$ cat config.mk
export PLATFORM = ihp-sg13g2
export DESIGN_NAME = program_loader_flat
export DESIGN_NICKNAME = d
export VERILOG_FILES = /design/src/rtl/program_loader_if.sv /design/src/rtl/program_loader.sv /design/src/flat_wrapper.sv
export SDC_FILE = /design/constraint.sdc
export NUM_CORES = 1
export LEC_CHECK = 0
export BUFFER_PORTS_ARGS = -buffer_cell sg13g2_buf_2
export CAP_MARGIN = 30
export CORE_UTILIZATION = 55
export CTS_CLUSTER_DIAMETER = 100
export DETAILED_ROUTE_END_ITERATION = 6
export PLACE_DENSITY = 0.85
export SYNTH_ARGS = -nofsm -noshare
export SYNTH_HDL_FRONTEND = slang
export SYNTH_SLANG_ARGS = --single-unit
$ cat constraint.sdc
create_clock -name clk -period 2.6 [get_ports clk]
set_input_delay 0.26 -clock clk [delete_from_list [all_inputs] [get_ports clk]]
set_output_delay 0.26 -clock clk [all_outputs]
set_load 0.02 [all_outputs]
$ cat src/rtl/program_loader_if.sv
`default_nettype none
// ---------------------------------------------------------------------------
// program_loader_if
//   Byte-stream handshake into the loader and the instruction-memory write
//   port driven by the loader.
//   Revision: 1.0 - initial release
// ---------------------------------------------------------------------------
interface program_loader_if;
  logic       in_valid;
  logic [7:0] in_data;
  logic       in_ready;
  logic       mem_we;
  logic [3:0] mem_addr;
  logic [7:0] mem_wdata;

  // Stream source / memory observer side
  modport master (
    output in_valid, in_data,
    input  in_ready, mem_we, mem_addr, mem_wdata
  );

  // Loader side
  modport slave (
    input  in_valid, in_data,
    output in_ready, mem_we, mem_addr, mem_wdata
  );
endinterface
`default_nettype wire

$ cat src/rtl/program_loader.sv
`default_nettype none
// ---------------------------------------------------------------------------
// program_loader
//   Boot loader: parses HDR/LEN/DATA/CSUM frames, writes the 16x8
//   instruction memory, pads unused words, checks the XOR checksum and
//   releases the CPU core from reset only after a verified load.
//   Revision: 1.0 - initial release
// ---------------------------------------------------------------------------
module program_loader #(
  parameter logic [7:0] FILL_WORD = 8'h00,
  parameter logic [7:0] HDR_BYTE  = 8'hA5
) (
  input  wire logic         clk,
  input  wire logic         reset,
  input  wire logic         start,
  program_loader_if.slave   bus,
  output logic              cpu_reset,
  output logic              load_ok,
  output logic              load_err
);

  typedef enum logic [2:0] {
    S_HDR   = 3'd0,
    S_LEN   = 3'd1,
    S_DATA  = 3'd2,
    S_CSUM  = 3'd3,
    S_FILL  = 3'd4,
    S_DONE  = 3'd5,
    S_ERROR = 3'd6
  } state_t;

  state_t     r_state, w_state_nxt;
  logic [3:0] r_cnt, w_cnt_nxt;      // data address in DATA, fill address in FILL
  logic [7:0] r_csum, w_csum_nxt;
  logic [4:0] r_len, w_len_nxt;      // 1..16
  logic       r_we, w_we_nxt;
  logic [3:0] r_addr, w_addr_nxt;
  logic [7:0] r_wdata, w_wdata_nxt;
  logic       r_cpu_reset, w_cpu_reset_nxt;
  logic       r_ok, w_ok_nxt;
  logic       r_err, w_err_nxt;
  logic       w_stream_state;
  logic       w_ready;
  logic       w_accept;

  assign w_stream_state = (r_state == S_HDR) || (r_state == S_LEN) ||
                          (r_state == S_DATA) || (r_state == S_CSUM);
  // start wins over a coincident byte, so the source sees not-ready then
  assign w_ready  = w_stream_state && !start;
  assign w_accept = bus.in_valid && w_ready;

  assign bus.in_ready  = w_ready;
  assign bus.mem_we    = r_we;
  assign bus.mem_addr  = r_addr;
  assign bus.mem_wdata = r_wdata;
  assign cpu_reset     = r_cpu_reset;
  assign load_ok       = r_ok;
  assign load_err      = r_err;

  // Next-state and next-output decode for the frame parser
  always_comb begin
    w_state_nxt     = r_state;
    w_cnt_nxt       = r_cnt;
    w_csum_nxt      = r_csum;
    w_len_nxt       = r_len;
    w_we_nxt        = 1'b0;
    w_addr_nxt      = r_addr;
    w_wdata_nxt     = r_wdata;
    w_cpu_reset_nxt = 1'b1;
    w_ok_nxt        = 1'b0;
    w_err_nxt       = 1'b0;

    if (start) begin
      w_state_nxt = S_HDR;
      w_cnt_nxt   = 4'd0;
      w_csum_nxt  = 8'd0;
    end else begin
      case (r_state)
        S_HDR: begin
          if (w_accept && (bus.in_data == HDR_BYTE)) begin
            w_state_nxt = S_LEN;
          end
        end
        S_LEN: begin
          if (w_accept) begin
            if ((bus.in_data == 8'd0) || (bus.in_data > 8'd16)) begin
              w_state_nxt = S_ERROR;
            end else begin
              w_len_nxt   = bus.in_data[4:0];
              w_csum_nxt  = bus.in_data;
              w_cnt_nxt   = 4'd0;
              w_state_nxt = S_DATA;
            end
          end
        end
        S_DATA: begin
          if (w_accept) begin
            w_we_nxt    = 1'b1;
            w_addr_nxt  = r_cnt;
            w_wdata_nxt = bus.in_data;
            w_csum_nxt  = r_csum ^ bus.in_data;
            w_cnt_nxt   = r_cnt + 4'd1;
            if ({1'b0, r_cnt} == (r_len - 5'd1)) begin
              w_state_nxt = S_CSUM;
            end
          end
        end
        S_CSUM: begin
          if (w_accept) begin
            if (bus.in_data != r_csum) begin
              w_state_nxt = S_ERROR;
            end else if (r_len == 5'd16) begin
              w_state_nxt = S_DONE;
            end else begin
              w_cnt_nxt   = r_len[3:0];
              w_state_nxt = S_FILL;
            end
          end
        end
        S_FILL: begin
          w_we_nxt    = 1'b1;
          w_addr_nxt  = r_cnt;
          w_wdata_nxt = FILL_WORD;
          w_cnt_nxt   = r_cnt + 4'd1;
          if (r_cnt == 4'd15) begin
            w_state_nxt = S_DONE;
          end
        end
        S_DONE: begin
          // Core leaves reset one edge after the final write has committed
          w_cpu_reset_nxt = 1'b0;
          w_ok_nxt        = 1'b1;
        end
        S_ERROR: begin
          w_err_nxt = 1'b1;
        end
        default: begin
          w_state_nxt = S_HDR;
        end
      endcase
    end
  end

  // State and registered-output update with synchronous reset
  always_ff @(posedge clk) begin
    if (reset) begin
      r_state     <= S_HDR;
      r_cnt       <= 4'd0;
      r_csum      <= 8'd0;
      r_len       <= 5'd0;
      r_we        <= 1'b0;
      r_addr      <= 4'd0;
      r_wdata     <= 8'd0;
      r_cpu_reset <= 1'b1;
      r_ok        <= 1'b0;
      r_err       <= 1'b0;
    end else begin
      r_state     <= w_state_nxt;
      r_cnt       <= w_cnt_nxt;
      r_csum      <= w_csum_nxt;
      r_len       <= w_len_nxt;
      r_we        <= w_we_nxt;
      r_addr      <= w_addr_nxt;
      r_wdata     <= w_wdata_nxt;
      r_cpu_reset <= w_cpu_reset_nxt;
      r_ok        <= w_ok_nxt;
      r_err       <= w_err_nxt;
    end
  end

endmodule
`default_nettype wire

$ cat src/flat_wrapper.sv
// flat-port wrapper written by rule: the top's interface ports become plain ports
module program_loader_flat 
#(
  parameter logic [7:0] FILL_WORD = 8'h00,
  parameter logic [7:0] HDR_BYTE  = 8'hA5
)
  (clk, reset, start, cpu_reset, load_ok, load_err, bus_in_valid, bus_in_data, bus_in_ready, bus_mem_we, bus_mem_addr, bus_mem_wdata);
  program_loader_if bus_i ();
  input  wire logic clk;
  input  wire logic reset;
  input  wire logic start;
  output logic cpu_reset;
  output logic load_ok;
  output logic load_err;
  input wire logic [$bits(bus_i.in_valid)-1:0] bus_in_valid;
  input wire logic [$bits(bus_i.in_data)-1:0] bus_in_data;
  output wire logic [$bits(bus_i.in_ready)-1:0] bus_in_ready;
  output wire logic [$bits(bus_i.mem_we)-1:0] bus_mem_we;
  output wire logic [$bits(bus_i.mem_addr)-1:0] bus_mem_addr;
  output wire logic [$bits(bus_i.mem_wdata)-1:0] bus_mem_wdata;
  assign bus_i.in_valid = bus_in_valid;
  assign bus_i.in_data = bus_in_data;
  assign bus_in_ready = bus_i.in_ready;
  assign bus_mem_we = bus_i.mem_we;
  assign bus_mem_addr = bus_i.mem_addr;
  assign bus_mem_wdata = bus_i.mem_wdata;
  program_loader #(.FILL_WORD(FILL_WORD), .HDR_BYTE(HDR_BYTE)) u_core (.clk(clk), .reset(reset), .start(start), .bus(bus_i), .cpu_reset(cpu_reset), .load_ok(load_ok), .load_err(load_err));
endmodule
==> results of run 1 <==
-- cell families (layout without fill, tap and decap cells) --
kind of cell	Yosys count	after routing	synth area share [%]
other	1	36	0.172
XOR/XNOR	16	16	5.50
multiplexers	5	5	2.36
flip-flops	36	36	41.8
AND/OR/NAND/NOR	141	141	29.2
AO/OA/AOI/OAI	69	69	15.4
buffers and inverters	28	69	5.55
-- cell usage in the layout, fill, tap and decap left out, types with 15 or more instances in the layout --
| cell type | n |
|---|---|
| nand2_1 | 39 |
| dfrbpq_1 | 36 |
| tiehi | 36 |
| o21ai_1 | 31 |
| a21oi_1 | 31 |
| buf_2 | 28 |
| nor2_1 | 25 |
| buf_1 | 18 |
| nor2b_1 | 15 |
| nor3_1 | 15 |
| nand3_1 | 15 |
-- layout make-up --
| cell class | instances | area share (%) |
|---|---|---|
| clock buffer | 9 | 2.70 |
| clock inverter | 4 | 0.451 |
| inverter | 10 | 1.13 |
| multi-input combinational | 231 | 45.9 |
| sequential | 36 | 36.5 |
| tie | 36 | 5.41 |
| timing repair buffer | 46 | 7.96 |
-- registers in the layout (all words and copies together) (netlist names) --
name                  flops
u_core.load_err           1
u_core.bus.mem_wdata      8
u_core.r_csum             8
u_core.r_cnt              4
u_core.r_len              5
u_core.load_ok            1
u_core.bus.mem_addr       4
u_core.cpu_reset          1
u_core.bus.mem_we         1
u_core.r_state            3
-- worst paths after layout --
path	start	end	slack (ns)	cells past startpoint
min reg2reg	u_core.bus.mem_addr[3]	u_core.bus.mem_addr[3]	0.30	2
min	bus_in_data[3]	u_core.r_csum[3]	0.28	3
max	u_core.r_state[2]	u_core.bus.mem_wdata[4]	0.98	8
max reg2reg	u_core.r_state[2]	u_core.bus.mem_wdata[4]	0.98	8
-- worst max-delay path, stage by stage, from the launching register on --
cell and delay (ns):
dfrbpq_1 0.19, buf_1 0.14, nor2b_1 0.19, buf_1 0.19, a21oi_1 0.11, nor3_1 0.23
buf_1 0.23, nand3_1 0.13, a21oi_1 0.09
-- routing by layer --
metal   GRT usage (%)  part of all wire, %  up-vias
Metal1              -                    -     1152
Metal2           20.9                   51      994
Metal3           11.2                   42       92
Metal4          0.215                  6.7        6
Metal5              0                 0.38        -
-- cell usage after synthesis, types with 3 or more instances --
cell type / number
nor3_1: 15
xor2_1: 8
and2_1: 6
mux2_2: 5
nor2_1: 25
a21oi_1: 31
xnor2_1: 8
nor2b_1: 15
buf_1: 10
and3_1: 6
buf_2: 5
inv_1: 10
nor4_1: 5
o21ai_1: 31
nand2_1: 39
dfrbpq_1: 36
nand3_1: 15
nand2b_1: 6
a21o_1: 3
-- power by group --
group	internal, mW	switching [mW]	total, mW
registers	0.745	0.00000457	0.745
clock network	0.131	0.132	0.264
logic	0.0118	0.0304	0.0422
total	0.888	0.163	1.05
-- through the flow --
stage	cell area, sq um	hold WS (ns)
final	4830	0.281
after detailed placement	4680	0.292
after global routing	4830	0.266
after CTS	4830	0.272
after global placement	4680	0.284
after floorplan	4470	0.309
==> impl_results.md, run 1 <==
* Fin cells at around 370
* Largest net degree at the start of global routing at 9
* DRT Metal2 WL at 4150 um
* Yosys Warn Count at 1
* Share of layout cells above drive strength 1 at 11.8%
* Row cnt at 22
* RSZ-0062 raised after global routing: false
* Wire length of the first global-routing pass at roughly 13000 um
* Fin crit period at roughly 1.6 ns
* Syn-to-layout area delta at 14.5%
* Die Y at between 100 and 150 um
* CTS Buffer Depth at 2
* Vias at 2244
* Worst-path clk slew at 0.04 ns
* Initial DRT Pass Iterations at 4
* Startpoint types: flop
* Setup TNS Final at 0 ns
* Clock Latency Late Sink at between 0.2 and 0.25 ns
* Max-fanout violation count at 0
* Synth Cell Area at ~0.0042 sq mm
* Antenna violations before repair at 0
* Synth Flop Type: dfrbpq_1
* Syn Inst Count at about 300
* CP required at ~2.7 ns
* Tightest Pin Transition at about 0.27 ns
* RePlAce Congestion at 0.499
* # nets final at 382
* Setup Buffers After CTS at 0
* Final setup violation count at 0
* Initial Util at about three fifths
* Final antenna diode count at 0
* Register area at roughly 0.0018 sq mm
* Tot Pwr at approximately 1.1 mW
* CP Data Arrival Time at approximately 1.7 ns
* Tightest Hold Check Type: input pin to flop
* Total grt overflow at 0
* Largest area contributor in the netlist: dfrbpq_1
* Routed len/inst at about 22 um
* Full die area at approximately 0.015 sq mm
* Clock root buffer master: buf_4
* Critical path endpoint category: flop
* Area occupied by multi-input gates at 0.00222 sq mm
* DR WL Metal4 at between 500 and 600 um
* Pins Over Slew Limit at 0
* Tapcells at 0
* Yosys cell types at 31
* Crit Path Max Fanout at 8
* Detailed Route WL at 8070 um
* Final Cycle Share at 62.3%
* DRT antenna net count at 0
* Status: completed
* Clock sink total at 36
* Fmax at roughly 0.6 GHz
* Synthesized flop and latch total at 36
* Filler Cell Count at approximately 390
* Synth Area per Inst at 14.3 sq um
* Hold Buf Count CTS at 0
* Gr usage total at under 10%
* Port Buf Inserts at 28
* Final worst slack at slightly below 1 ns
* TritonCTS clock tree: done
* Core area at approximately 0.0072 sq mm
* Post-cts repair resize count at 0
* Metal3 WL at 3350 um
* Sequential share of the synthesized area at roughly two fifths
* Synth top area cells: dfrbpq_1 42%, nand2_1 6.7%, a21oi_1 6.7%
* I/O Pins at 29
* CTS H-tree lvls at 3
* Placement Setup Slack at around 1.0 ns
* Max-cap violations at 0
* Post-DP HPWL at 6340 um
* Number of global-route vias before repair at 2173
* DRC Markers at 0
* Num CTS Buffers at 9
* Post-synth top area share at a little over two fifths
* Final Util at about two thirds
* Power Dens Cells at ~220 mW/mm^2
* Cells after DPL at ~360
* Rel. slew slack at approximately nine tenths
* Maximum VDD drop at about 2.1 mV
* Critical path class: flop to flop
* Via density at between 6 and 7
* 1st-iter DRT viols at 207
* Worst clock skew at 0.00350 ns
* Leak at ~170 nW
* Chip Width at between 100 and 150 um
* Count of final hold-check violations at 0
Note: power is estimated with default switching activity, not from simulation.
==> inputs of run 2 (changes only) <==
==> constraint.sdc (replaced) <==
create_clock -name clk -period 1.7 [get_ports clk]
set_input_delay 0.17 -clock clk [delete_from_list [all_inputs] [get_ports clk]]
set_output_delay 0.17 -clock clk [all_outputs]
set_load 0.02 [all_outputs]
==> impl_results.md, run 2 (synthesized netlist as in run 1, its figures left out) <==
* Status: completed
* Final hold slack at approximately 0.14 ns
* Final Cycle Share at 86.9%
* Worst hold start: reset
* Reg2Reg Capture Point: u_core.bus.mem_wdata[2]
* Clock root buffer master: buf_4
* Worst-path clk slew at about 0.04 ns
* Hold Buf Count CTS at 0
* Rel. slew slack at approximately nine tenths
* CP required at 1.80 ns
* Chip Width at about 120 um
* Max-fanout violation count at 0
* Worst r2r src: u_core.r_state[1]
* Clock Latency Late Sink at 0.22 ns
* Startpoint types: flop
* Number of global-route vias before repair at around 2100
* Most common cell after layout, fill and taps aside: nand2_1
* Filler Cell Count at between 400 and 500
* Worst clock skew at approximately 0.0077 ns
* Antenna violations before repair at 0
* 1st-iter DRT viols at around 160
* Seq pwr share at between 70 and 80%
* RSZ-0062 raised after global routing: false
* Total grt overflow at 0
* Routed len/inst at ~22 um
* CTS H-tree lvls at 3
* Critical path class: flop to flop
* Placement Setup Slack at about 0.27 ns
* Critical-path cell list: nor2b_1, a21oi_1, nor3_1, buf_1, nand3_1, a21oi_1
* Vias at around 2200
* Fin cells at about 370
* Worst Path Buf+Inv at 1
* Row cnt at 22
* # nets final at about 380
* Num CTS Buffers at 9
* Initial Util at approximately three fifths
* I/O Pins at 29
* Full die area at 0.0150 sq mm
* Post-DP HPWL at 6300 um
* Crit Path Max Fanout at 8
* Initial DRT Pass Iterations at 4
* Commonest cells after routing, fill and taps aside: 39 x nand2_1, 36 x dfrbpq_1, 36 x tiehi, 31 x o21ai_1, 31 x a21oi_1
* Die Y at 123 um
* Core area at 0.00722 sq mm
* Share of layout cells above drive strength 1 at a little under an eighth
* CTS Buffer Depth at 2
* Clock sink total at 36
* Leak at 161 nW
* Final setup violation count at 0
* Grt Metal2 use at between 20% and 30%
* Metal3 Use GR at 10.7%
* P_sw at around 0.24 mW
* Gr usage total at between 7 and 8%
* Hold worst-path end: u_core.bus.mem_wdata[4]
* Via density at between 5 and 6
* Combinational share of power at roughly 4.0%
* Clk pwr share at 24.9%
* Pins Over Slew Limit at 0
* R2R Setup Slk at 0.22 ns
* Register area at 0.00176 sq mm
* Critical path endpoint category: flop
* Final antenna diode count at 0
* Internal power at 1.36 mW
* Cell family with most CP delay: simple AND/OR/NAND/NOR gates
* Crit-path max cell delay at just under 0.3 ns
* Post-cts repair resize count at 0
* Fin area at between 0.004 and 0.005 sq mm
* Crit path top cell by count: a21oi_1
* Switching Share at between 10% and 20%
* Largest net degree at the start of global routing at 9
* RePlAce Congestion at about 0.5
* Layer with the highest usage: Metal2
* TritonCTS clock tree: done
* DRT antenna net count at 0
* Hold path depth at 2
* Fmax at 0.677 GHz
* Post-DP Area at around 0.0047 sq mm
* Detailed Route WL at about 8000 um
* Syn-to-layout area delta at 14.5%
* Crit-path slowest cell: nor2b_1
* DRC Markers at 0
* Tightest Pin Transition at about 0.28 ns
* Power Dens Cells at ~330 mW/mm^2
* Cells after DPL at between 300 and 400
* CP Data Arrival Time at ~1.6 ns
* Fin crit period at ~1.5 ns
* Worst r2r path cells at 6
* Wire length of the first global-routing pass at about 13000 um
* Final worst slack at around 0.22 ns
* Tapcells at 0
* Tightest Hold Check Type: input pin to flop
* Maximum VDD drop at around 2.7 mV
* Metal4 usage at 0.184%
* Area occupied by multi-input gates at approximately 0.0022 sq mm
* Setup TNS Final at 0 ns
* Count of final hold-check violations at 0
* Setup Buffers After CTS at 0
* Port Buf Inserts at 28
* Max-cap violations at 0
run 2: cell counts in the layout (fill, tap and decap cells not counted):
No cell type changed its count.
run 2: power by group through the flow:
stage,Clock [mW],Combinational [mW],Sequential [mW]
3_3_place_gp,0,0.0605,1.15
3_5_place_dp,0,0.0616,1.15
5_1_grt,0.450,0.0710,1.14
2_1_floorplan,0,0.0341,1.15
4_1_cts,0.411,0.0618,1.14
6_report,0.399,0.0645,1.14
run 2: final cells by class:
class	count	share of cell area, %
multi-input cells	231	45.9
repair buffers	46	7.96
tie cells	36	5.41
inverters	10	1.13
clock inverters	4	0.451
flip-flops and latches	36	36.5
clock buffers	9	2.70
run 2: worst max path at each step:
stage | start | endpoint | cells past startpoint
floorplan | u_core.r_state[1] | u_core.r_cnt[3] | 9
global placement | u_core.r_state[1] | u_core.bus.mem_wdata[0] | 6
detailed placement | bus_in_data[0] | u_core.r_cnt[3] | 7
CTS | u_core.r_state[1] | u_core.bus.mem_wdata[2] | 6
global route | u_core.r_state[1] | u_core.bus.mem_wdata[1] | 6
finish | u_core.r_state[1] | u_core.bus.mem_wdata[2] | 6
run 2: stage by stage:
stage	total power [mW]	util (%)
2_1_floorplan	1.19	-
3_3_place_gp	1.21	64.8
3_5_place_dp	1.22	64.8
4_1_cts	1.61	66.9
5_1_grt	1.66	66.9
6_report	1.60	66.9
run 2: worst register-to-register path: cells and delay by family, from the launching register on:
| kind | cells | stage delay, ns |
|---|---|---|
| AND/OR/NAND/NOR | 3 | 0.65 |
| flip-flops | 1 | 0.25 |
| AO/OA/AOI/OAI | 2 | 0.25 |
| buffers and inverters | 1 | 0.21 |
run 2: metal layers:
metal   share of wire [%]  wire length (um)
Metal3                 40              3230
Metal2                 53              4300
Metal4                7.3               592
Metal5                  0                 0
==> inputs of run 3 (changes only) <==
--- a/config.mk
+++ b/config.mk
@@ -7,8 +7,8 @@
 export LEC_CHECK = 0
 export BUFFER_PORTS_ARGS = -buffer_cell sg13g2_buf_2
 export CAP_MARGIN = 30
+export CORE_ASPECT_RATIO = 1.1
 export CORE_UTILIZATION = 55
-export CTS_CLUSTER_DIAMETER = 100
 export DETAILED_ROUTE_END_ITERATION = 6
 export PLACE_DENSITY = 0.85
 export SYNTH_ARGS = -nofsm -noshare
==> impl_results.md, run 3 (synthesized netlist as in run 1, its figures left out) <==
* Syn-to-layout area delta at 14.4%
* Port Buf Inserts at 28
* CTS H-tree lvls at 3
* Full die area at 0.0150 sq mm
* Worst clock skew at ~0.0050 ns
* Clock root buffer master: buf_4
* CTS Buffer Depth at 2
* Initial Util at approximately three fifths
* Status: completed
* Max-cap violations at 0
* Leak at ~160 nW
* Gr usage total at under 10%
* Wire length of the first global-routing pass at 12800 um
* Setup Buffers After CTS at 0
* Vias at 2216
* Final antenna diode count at 0
* Power Dens Cells at roughly 330 mW/mm^2
* Tot Pwr at approximately 1.6 mW
* Maximum VDD drop at roughly 5.6 mV
* CP required at about 1.8 ns
* Die Y at 127 um
* Setup TNS Final at 0 ns
* Detailed Route WL at between 7000 and 8000 um
* Pins Over Slew Limit at 0
* Tightest Hold Check Type: input pin to flop
* Rel. slew slack at between 80% and 90%
* Final Cycle Share at roughly 82%
* RSZ-0062 raised after global routing: false
* Antenna violations before repair at 0
* Fin area at about 0.0048 sq mm
* CP Data Arrival Time at ~1.5 ns
* Worst-path clk slew at ~0.04 ns
* 1st-iter DRT viols at about 200
* Post-DP HPWL at slightly above 6000 um
* Num CTS Buffers at 9
* Final setup violation count at 0
* Core area at roughly 0.0072 sq mm
* Startpoint types: flop
* Most common cell after layout, fill and taps aside: nand2_1
* Largest net degree at the start of global routing at 9
* RePlAce Congestion at about 0.5
* Initial DRT Pass Iterations at 4
* DRT antenna net count at 0
* Crit Path Max Fanout at 8
* Share of layout cells above drive strength 1 at 12.1%
* Routed len/inst at approximately 21 um
* Hold Buf Count CTS at 0
* Post-cts repair resize count at 0
* Chip Width at approximately 120 um
* Commonest cells after routing, fill and taps aside: 39 x nand2_1, 36 x dfrbpq_1, 36 x tiehi, 31 x o21ai_1, 31 x a21oi_1
* Clock sink total at 36
* Clock Latency Late Sink at roughly 0.22 ns
* DRC Markers at 0
* Total grt overflow at 0
* Tapcells at 0
* Critical path endpoint category: flop
* Via density at between 5 and 6
* Tightest Pin Transition at between 0.3 and 0.4 ns
* TritonCTS clock tree: done
* Row cnt at 23
* Fmax at about 0.72 GHz
* Max-fanout violation count at 0
* Critical path class: flop to flop
* Count of final hold-check violations at 0
* I/O Pins at 29
* Fin crit period at approximately 1.4 ns
* Post-DP Area at between 0.004 and 0.005 sq mm
* # nets final at around 380
* Number of global-route vias before repair at ~2100
## run 3: cell count changes in the layout (fill, tap and decap cells not counted), sizes merged
| cell | before | now |
|---|---|---|
| buf | 55 | 54 |
## run 3: final cells by class
| class | instances | area (sq um) |
|---|---|---|
| multi-input cells | 231 | 2220 |
| fillers | 397 | 2390 |
| inverters | 10 | 54.4 |
| clock buffers | 9 | 131 |
| flip-flops and latches | 36 | 1760 |
| clock inverters | 4 | 21.8 |
| repair buffers | 45 | 379 |
| tie cells | 36 | 261 |
## run 3: stage by stage
stage / utilization (%) / worst slack [ns] / hold WS (ns) / std cells
3_3_place_gp: 64.7 / 0.305 / 0.281 / 358
3_5_place_dp: 64.7 / 0.279 / 0.287 / 358
4_1_cts: 66.9 / 0.331 / 0.115 / 371
6_report: 66.9 / 0.309 / 0.124 / 371
5_1_grt: 66.9 / 0.159 / 0.107 / 371
2_1_floorplan: - / 0.482 / 0.280 / 331
## run 3: final timing paths
path,from,cells past startpoint,slack (ns),endpoint
worst max-delay path,u_core.r_state[1],7,0.31,u_core.r_csum[1]
worst min-delay path,reset,2,0.12,u_core.bus.mem_wdata[7]
worst max register to register,u_core.r_state[1],7,0.31,u_core.r_csum[1]
worst min register to register,u_core.bus.mem_wdata[1],2,0.29,u_core.bus.mem_wdata[1]
## run 3: worst max-delay path, stage by stage (launching register included)
cell and delay (ns):
dfrbpq_1 0.25, nor2b_1 0.18, buf_1 0.21, nand2_1 0.17, buf_1 0.19, nor2_1 0.09
o21ai_1 0.08, a21oi_1 0.09
## run 3: per-layer routing
metal / track usage (%) / up-vias / wire length, um
Metal2: 22.0 / 966 / 4190
Metal1: - / 1151 / -
Metal4: 0.128 / 2 / 569
Metal5: 0 / - / 12
Metal3: 10.1 / 97 / 3090
## run 3: where the power goes
part / switching, mW / internal (mW) / total (mW)
combinational: 0.0461 / 0.0177 / 0.0638
sequential: 0.0000139 / 1.14 / 1.14
clock: 0.200 / 0.201 / 0.401
